File: config.mk
export PLATFORM = asap7
export DESIGN_NAME = moosic_tone_gen_flat
export DESIGN_NICKNAME = d
export VERILOG_FILES = /design/src/rtl/moosic_tone_gen_if.sv /design/src/rtl/moosic_tone_gen.sv /design/src/flat_wrapper.sv
export SDC_FILE = /design/constraint.sdc
export NUM_CORES = 1
export LEC_CHECK = 0
export ABC_AREA = 1
export BUFFER_PORTS_ARGS = -buffer_cell BUFx2_ASAP7_75t_R
export CAP_MARGIN = 0
export CORE_ASPECT_RATIO = 1.4
export CORE_MARGIN = 0.75
export CORE_UTILIZATION = 46
export CORNER = BC
export DETAILED_ROUTE_END_ITERATION = 10
export PLACE_DENSITY = 0.71
export SLEW_MARGIN = 20
export SYNTH_ARGS = -nofsm -noshare
export SYNTH_HDL_FRONTEND = slang
export SYNTH_SLANG_ARGS = --single-unit
File: constraint.sdc
# times in ps, capacitances in fF
create_clock -name clk -period 290 [get_ports clk]
set_input_delay 0 -clock clk [delete_from_list [all_inputs] [get_ports clk]]
set_output_delay 0 -clock clk [all_outputs]
set_load 0.5 [all_outputs]
File: src/rtl/moosic_tone_gen_if.sv
// Note handshake between the moosic note counter (master) and the tone generator (slave).
interface moosic_tone_gen_if;
  logic [7:0] note_in;
  logic       note_valid;
  logic       note_ready;

  modport master (output note_in, output note_valid, input  note_ready);
  modport slave  (input  note_in, input  note_valid, output note_ready);
endinterface

File: src/rtl/moosic_tone_gen.sv
// Descrambles accepted note codes with the locking key and plays each one as a
// square wave for DUR_CYCLES clocks, followed by GAP_CYCLES clocks of silence.
module moosic_tone_gen #(
  parameter int unsigned KEY_SIZE   = 4,
  parameter int unsigned DUR_CYCLES = 4096,
  parameter int unsigned GAP_CYCLES = 256
) (
  input  logic                clk,
  input  logic                rst,
  moosic_tone_gen_if.slave    note_if,
  input  logic [KEY_SIZE-1:0] key,
  output logic                audio_out,
  output logic                busy,
  output logic                note_done
);

  localparam int unsigned DW = (DUR_CYCLES > 1) ? $clog2(DUR_CYCLES) : 1;
  localparam int unsigned GW = (GAP_CYCLES > 1) ? $clog2(GAP_CYCLES) : 1;

  localparam logic [1:0] IDLE = 2'd0;
  localparam logic [1:0] PLAY = 2'd1;
  localparam logic [1:0] GAP  = 2'd2;

  logic [1:0]    state;
  logic [7:0]    eff_q;
  logic [DW-1:0] dur_cnt;
  logic [GW-1:0] gap_cnt;
  logic [9:0]    div_cnt;
  logic [7:0]    eff;
  logic [9:0]    half_m1;

  assign eff     = note_if.note_in ^ {(8 / KEY_SIZE){key}};
  // half - 1 = 1023 - 4*eff always fits in 10 bits for any non-rest code
  assign half_m1 = 10'd1023 - {eff_q, 2'b00};

  assign note_if.note_ready = (state == IDLE);
  assign busy               = (state != IDLE);

  always_ff @(posedge clk or posedge rst) begin
    if (rst) begin
      state     <= IDLE;
      eff_q     <= '0;
      dur_cnt   <= '0;
      gap_cnt   <= '0;
      div_cnt   <= '0;
      audio_out <= 1'b0;
      note_done <= 1'b0;
    end else begin
      case (state)
        IDLE: begin
          note_done <= 1'b0;
          if (note_if.note_valid) begin
            eff_q     <= eff;
            dur_cnt   <= '0;
            div_cnt   <= '0;
            audio_out <= 1'b0;
            state     <= PLAY;
          end
        end
        PLAY: begin
          if (eff_q != 8'd0) begin
            if (div_cnt == half_m1) begin
              div_cnt   <= '0;
              audio_out <= ~audio_out;
            end else begin
              div_cnt <= div_cnt + 10'd1;
            end
          end
          // expiry overrides the divider so the gap always starts silent
          if (dur_cnt == DW'(DUR_CYCLES - 1)) begin
            dur_cnt   <= '0;
            div_cnt   <= '0;
            gap_cnt   <= '0;
            audio_out <= 1'b0;
            state     <= GAP;
          end else begin
            dur_cnt <= dur_cnt + 1'b1;
          end
        end
        GAP: begin
          audio_out <= 1'b0;
          if (gap_cnt == GW'(GAP_CYCLES - 1)) begin
            gap_cnt   <= '0;
            note_done <= 1'b1;
            state     <= IDLE;
          end else begin
            gap_cnt <= gap_cnt + 1'b1;
          end
        end
        default: begin
          audio_out <= 1'b0;
          state     <= IDLE;
        end
      endcase
    end
  end

endmodule

File: src/flat_wrapper.sv
// flat-port wrapper written by rule: the top's interface ports become plain ports
module moosic_tone_gen_flat 
#(
  parameter int unsigned KEY_SIZE   = 4,
  parameter int unsigned DUR_CYCLES = 4096,
  parameter int unsigned GAP_CYCLES = 256
)
  (clk, rst, key, audio_out, busy, note_done, note_if_note_in, note_if_note_valid, note_if_note_ready);
  moosic_tone_gen_if note_if_i ();
  input  logic clk;
  input  logic rst;
  input  logic [KEY_SIZE-1:0] key;
  output logic audio_out;
  output logic busy;
  output logic note_done;
  input wire logic [$bits(note_if_i.note_in)-1:0] note_if_note_in;
  input wire logic [$bits(note_if_i.note_valid)-1:0] note_if_note_valid;
  output wire logic [$bits(note_if_i.note_ready)-1:0] note_if_note_ready;
  assign note_if_i.note_in = note_if_note_in;
  assign note_if_i.note_valid = note_if_note_valid;
  assign note_if_note_ready = note_if_i.note_ready;
  moosic_tone_gen #(.KEY_SIZE(KEY_SIZE), .DUR_CYCLES(DUR_CYCLES), .GAP_CYCLES(GAP_CYCLES)) u_core (.clk(clk), .rst(rst), .note_if(note_if_i), .key(key), .audio_out(audio_out), .busy(busy), .note_done(note_done));
endmodule
==> flow_summary.json, run 1 <==
{
  "ys_types": 30,
  "diodes": 0,
  "grt_max_degree": 43,
  "syn_inst": 281,
  "required_ps": 320,
  "synthSimpleGateAreaFrac": 0.2367,
  "cts_made_buffers": 5,
  "ys_top_cells_by_count": "42 x DFFASRHQNx1, 38 x INVx1, 31 x NAND2x1, 31 x NOR2x1, 24 x XOR2x2",
  "synth.most_common_cell": "DFFASRHQNx1",
  "synth_top_area_frac": 0.4013,
  "synth-adder-area-share": 0,
  "nNetsFinal": 395,
  "die-area_sq_um": 116.7,
  "finalMaxSlewViolations": 0,
  "min_from": "note_if_note_valid",
  "period_needed_ps": 228.2,
  "cts_buffer_depth": 2,
  "reg2reg_depth": 8,
  "postSynth.asyncResetShare": 1.000,
  "worstMarginPinSlew_ps": 111.1,
  "tritoncts": "done",
  "cp_cell_sequence": "NOR2x2, NAND2x2, NOR2x2, AOI21x1, AOI21x1, INVx5, NOR2x1, AOI21x1",
  "core_area_sq_um": 84.56,
  "maxSlewHeadroom": 0.6529,
  "top_usage_layer": "M3",
  "status": "finished, final reports clean",
  "area_growth_syn_to_layout_pct": 21.87,
  "fp-row-count": 40,
  "post_cts.repair.setup_buffers": 0,
  "synth-compound-area-share": 0.1804,
  "synth_seq_cells": 42,
  "slowest_delay_ps": 57,
  "dpl.hpwl_microns": 460.5,
  "grt_pass1_wl_microns": 1097,
  "irDropWorstVdd_mv": 4.583,
  "grtUsageTotal": 0.07388,
  "dp_slack_ps": 65.05,
  "die_h_microns": 12.49,
  "grtUsagem2": 0.1404,
  "ys_warn_count": 1,
  "critPathLaunchType": "flip-flop",
  "critPathBufInv": 1,
  "r2r-end": "u_core.div_cnt[0]",
  "grt_util_m3": 0.1759,
  "holdPathStages": 5,
  "fill_cells": 447,
  "synth-main-ff-cell": "DFFASRHQNx1",
  "die_w_microns": 9.348,
  "critPathMostFrequentCell": "AOI21x1",
  "layout-drive-gt1-share": 0.3281,
  "min_to": "u_core.dur_cnt[5]",
  "whs_ps": 6.127,
  "cpLargestDelayFamily": "simple AND/OR/NAND/NOR gates",
  "gp_congestion": 0.5698,
  "tns_ps": 0,
  "pwr_density_cell_nw_per_um2": 16160,
  "port_buffers": 18,
  "min_path_type": "in2reg",
  "cp-end-kind": "flip-flop",
  "ioPinCount": 19,
  "grt-ovfl-total": 0,
  "synth_area_leaders": "DFFASRHQNx1 40%, XOR2x2 9.7%, NAND2x1 6.8%",
  "syn_area_per_cell_sq_um": 0.1412,
  "ff2ff_setup_slack_ps": 62,
  "leakagePower_uw": 0.02414,
  "first_iter_violations": 52,
  "grt_pass1_vias": 2521,
  "cp_max_fo": 15,
  "clk_latency_ps": 44,
  "maxCapViolations": 0,
  "finalClockSkew_ps": 2.899,
  "final.setup.worst_slack_ps": 61.82,
  "max_freq_mhz": 4382,
  "drc_errors": 0,
  "critPathArrivalTime_ps": 258,
  "rsz0062_at_grt": "false",
  "final_util": 0.5717,
  "postRouteWirelength_microns": 638,
  "reg2reg_from": "u_core.dur_cnt[0]",
  "wire_per_inst_microns": 1.384,
  "htreeDepth": 2,
  "yosys.area.top_type": "DFFASRHQNx1",
  "cts_root_buf": "BUFx4",
  "clk_pin_slew_ps": 21,
  "crit_path_top_delay_cell": "DFFASRHQNx1",
  "grt_use_m4": 0.01826,
  "cts.sinks": 42,
  "finalHoldViolCount": 0,
  "synthXorXnorAreaFrac": 0.1172,
  "synth-seq-area-share": 0.4013,
  "ant_nets": 0,
  "initial_core_util": 0.4691,
  "vias": 2581,
  "critPathKind": "reg2reg",
  "setup_viol": 0,
  "syn_area_sq_um": 39.67,
  "drt-vias-per-instance": 5.599,
  "fin_crit_sh": 0.7868,
  "totalPowerFinal_uw": 781.4,
  "synth_comb_area_leader": "simple AND/OR/NAND/NOR gates",
  "first_pass_iters": 2
}
==> layer usage <==
metal,up-vias,routed length (microns)
M1,1054,-
M2,1442,217
M3,67,374
M4,18,30
M5,0,15
M6,0,0
M7,-,0
==> sequential cells by signal, summed over array words and instances, names as in the netlist <==
register and flops:
u_core.gap_cnt 8, u_core.eff_q 8, u_core.audio_out 1, u_core.div_cnt 10
u_core.state 2, u_core.note_done 1, u_core.dur_cnt 12
==> layout make-up <==
class,count,area (sq um),share of cell area
Inverter,42,2.027,0.04192
Clock buffer,5,0.5103,0.01055
Tap cell,80,2.333,0.04825
Sequential cell,42,15.92,0.3293
Timing Repair Buffer,55,4.024,0.08323
Tie cell,42,1.837,0.03800
Clock inverter,3,0.4957,0.01025
Multi-Input combinational cell,192,21.20,0.4385
==> tightest hold or removal path, stage by stage <==
cell and delay [ps]:
BUFx2 10, BUFx2 14, BUFx2 13, AO32x1 19, OAI21x1 8
==> logic make-up after synthesis <==
group | after synthesis
buffers and inverters | 46
XOR/XNOR | 29
AND/OR/NAND/NOR | 97
other | 1
AO/OA/AOI/OAI | 66
flip-flops | 42
==> placed cells by master (no fill, tap or decap), types with 6 or more instances in the layout <==
cell	count
BUFx2	54
TIEHIx1	42
DFFASRHQNx1	42
NOR2x1	31
OAI21x1	16
AND3x1	7
AND2x2	6
INVx1	38
NAND2x1	31
XOR2x2	24
AO21x1	18
OA21x2	10
AOI21x1	11
==> repair_timing <==
action / in CTS / in global routing
resized for setup: 0 / 0
hold endpoints to repair: 55 / 0
hold buffers: 36 / 0
setup endpoints to repair: 0 / 0
==> worst max-delay path by stage <==
stage,from,endpoint,slack (ps),cells after the start
2_1_floorplan,u_core.dur_cnt[0],u_core.div_cnt[9],80,9
3_3_place_gp,u_core.dur_cnt[0],u_core.div_cnt[0],69,8
3_5_place_dp,u_core.dur_cnt[0],u_core.div_cnt[0],65,8
4_1_cts,u_core.dur_cnt[0],u_core.div_cnt[0],62,8
5_1_grt,u_core.dur_cnt[0],u_core.div_cnt[0],51,8
6_report,u_core.dur_cnt[0],u_core.div_cnt[0],62,8
==> where the power goes <==
group,internal [uW],switching (uW),total [uW]
clock,49.3,82.9,132
sequential,235,69.5,304
combinational,188,157,345
==> stage by stage <==
step | area, sq um | instances
floorplan | 41.47 | 322
global placement | 44.72 | 417
detailed placement | 44.72 | 417
CTS | 48.35 | 461
global route | 48.35 | 461
finish | 48.35 | 461
No activity file was read; power rests on OpenSTA's default activity.
==> inputs of run 2 (changes only) <==
Clock period 290 ps to 240 ps, I/O delays scaled along.
==> run 2 against run 1 <==
- clock skew shrank 0.23 ps
- largest cell class unchanged
- worst hold slack lost 0.22 ps
- power is 24% higher
- core utilization is 0.12 points higher
- cell count rose by 0.43%
- critical endpoint is now u_core.div_cnt[9]
- clock-buffer cell count is 1 higher
- critical path type unchanged
==> flow_summary.json, run 2 (synthesized netlist as in run 1, its figures left out) <==
{
  "cts_root_buf": "BUFx4",
  "reg_top3": "u_core.dur_cnt x12, u_core.div_cnt x10",
  "post_cts.repair.setup_buffers": 0,
  "reg2reg_depth": 7,
  "vias": 2580,
  "cp_cell_sequence": "NOR2x2, AND2x2, NAND2x1, OAI21x1, AOI21x1, NAND2x1, OAI21x1",
  "die_w_microns": 9.348,
  "grtUsageTotal": 0.07056,
  "htreeDepth": 2,
  "grt_pass1_vias": 2513,
  "whs_ps": 5.909,
  "first_pass_iters": 4,
  "ioPinCount": 19,
  "critPathArrivalTime_ps": 248,
  "setup_viol": 0,
  "grtUsagem2": 0.1379,
  "finalHoldViolCount": 0,
  "final_common_cell": "BUFx2",
  "final_cells": 463,
  "finalMaxSlewViolations": 0,
  "critPathKind": "reg2reg",
  "top_usage_layer": "M3",
  "cts_buffer_depth": 2,
  "status": "finished, final reports clean",
  "worstMarginPinSlew_ps": 111.4,
  "ant_nets": 0,
  "required_ps": 269,
  "diodes": 0,
  "irDropWorstVdd_mv": 5.693,
  "clk_latency_ps": 43,
  "area_growth_syn_to_layout_pct": 22.12,
  "cts.sinks": 42,
  "wire_per_inst_microns": 1.356,
  "layout-drive-gt1-share": 0.3316,
  "core_area_sq_um": 84.56,
  "max_freq_mhz": 4574,
  "initial_core_util": 0.4691,
  "first_iter_violations": 50,
  "tritoncts": "done",
  "postPlaceCellArea_sq_um": 44.89,
  "maxSlewHeadroom": 0.6520,
  "postRouteWirelength_microns": 628,
  "grt_max_degree": 43,
  "drc_errors": 0,
  "min_to": "u_core.dur_cnt[5]",
  "period_needed_ps": 218.6,
  "drt-vias-per-instance": 5.572,
  "die_h_microns": 12.49,
  "fin_crit_sh": 0.9109,
  "largest_reg_flops": 12,
  "tns_ps": 0,
  "grt-ovfl-total": 0,
  "clk_pin_slew_ps": 20,
  "pwr_density_cell_nw_per_um2": 20020,
  "final_area_sq_um": 48.45,
  "leakagePower_uw": 0.02455,
  "final_cell_mix": "54 x BUFx2, 42 x DFFASRHQNx1, 42 x TIEHIx1, 38 x INVx1",
  "fp-row-count": 40,
  "cp-end-kind": "flip-flop",
  "min_path_type": "in2reg",
  "critPathLaunchType": "flip-flop",
  "dpl.hpwl_microns": 461.4,
  "cp_max_fo": 10,
  "crit_path_top_delay_cell": "DFFASRHQNx1",
  "r2r-end": "u_core.div_cnt[9]",
  "grt_util_m3": 0.1672,
  "gp_congestion": 0.5591,
  "top_register": "u_core.dur_cnt",
  "fill_cells": 454,
  "nNetsFinal": 397,
  "slowest_delay_ps": 57,
  "finalClockSkew_ps": 2.667,
  "reg2reg_from": "u_core.dur_cnt[0]",
  "min_from": "note_if_note_valid",
  "rsz0062_at_grt": "false",
  "grt_pass1_wl_microns": 1063,
  "holdPathStages": 5,
  "port_buffers": 18,
  "place_inst": 419,
  "ff2ff_setup_slack_ps": 21,
  "grt_use_m4": 0.01581,
  "maxCapViolations": 0,
  "cts_made_buffers": 5,
  "die-area_sq_um": 116.7
}
run 2: changes by cell type in the layout (fill, tap and decap cells not counted):
cell,change
CKINVDCx5p33,-1
INVx4,-1
BUFx12,+1
BUFx3,+2
INVx5,+1
run 2: timing repair:
action,CTS,global route
hold buffers,36,0
hold endpoints to repair,54,0
setup endpoints to repair,0,0
resized for setup,0,0
run 2: worst max path at each step:
| stage | startpoint | to | cells past startpoint | slack, ps |
|---|---|---|---|---|
| 2_1_floorplan | u_core.dur_cnt[0] | u_core.div_cnt[9] | 9 | 30 |
| 3_3_place_gp | u_core.dur_cnt[0] | u_core.div_cnt[9] | 7 | 29 |
| 3_5_place_dp | u_core.dur_cnt[0] | u_core.div_cnt[9] | 7 | 26 |
| 4_1_cts | u_core.dur_cnt[0] | u_core.div_cnt[9] | 7 | 23 |
| 5_1_grt | u_core.dur_cnt[0] | u_core.div_cnt[9] | 7 | 14 |
| 6_report | u_core.dur_cnt[0] | u_core.div_cnt[9] | 7 | 21 |
run 2: report_power, final:
part           switching (uW)  total [uW]  internal, uW
combinational             194         426           232
sequential               79.5         363           284
clock                    95.7         180          84.2
total                     370         970           600
run 2: metrics by stage:
step                      setup slack, ps    util  total power [uW]
after floorplan                     30.11       -             722.1
after global placement              29.23  0.5309             759.9
after detailed placement            26.14  0.5309             763.9
after CTS                           22.77  0.5729             974.5
after global routing                14.48  0.5729              1002
final                               21.38  0.5729             969.9
run 2: worst max-delay path, delay by kind of cell, from the launching register on:
family           cells  cell delay (ps)
AND/OR/NAND/NOR      4               77
flip-flops           1               57
AO/OA/AOI/OAI        3               68
run 2: metal layers:
layer	wire length, microns	up-vias
M6	0	0
M2	230	1432
M5	14	0
M4	27	14
M3	356	76
M1	-	1058
M7	0	-
run 2: layout make-up:
| type | count | area (sq um) | share of cell area |
|---|---|---|---|
| clock inverter | 2 | 0.1895 | 0.003912 |
| tap | 80 | 2.333 | 0.04815 |
| clock buffer | 6 | 0.7436 | 0.01535 |
| inverter | 42 | 2.027 | 0.04183 |
| tie | 42 | 1.837 | 0.03792 |
| multi-input combinational | 192 | 21.20 | 0.4376 |
| sequential | 42 | 15.92 | 0.3286 |
| timing repair buffer | 57 | 4.199 | 0.08667 |
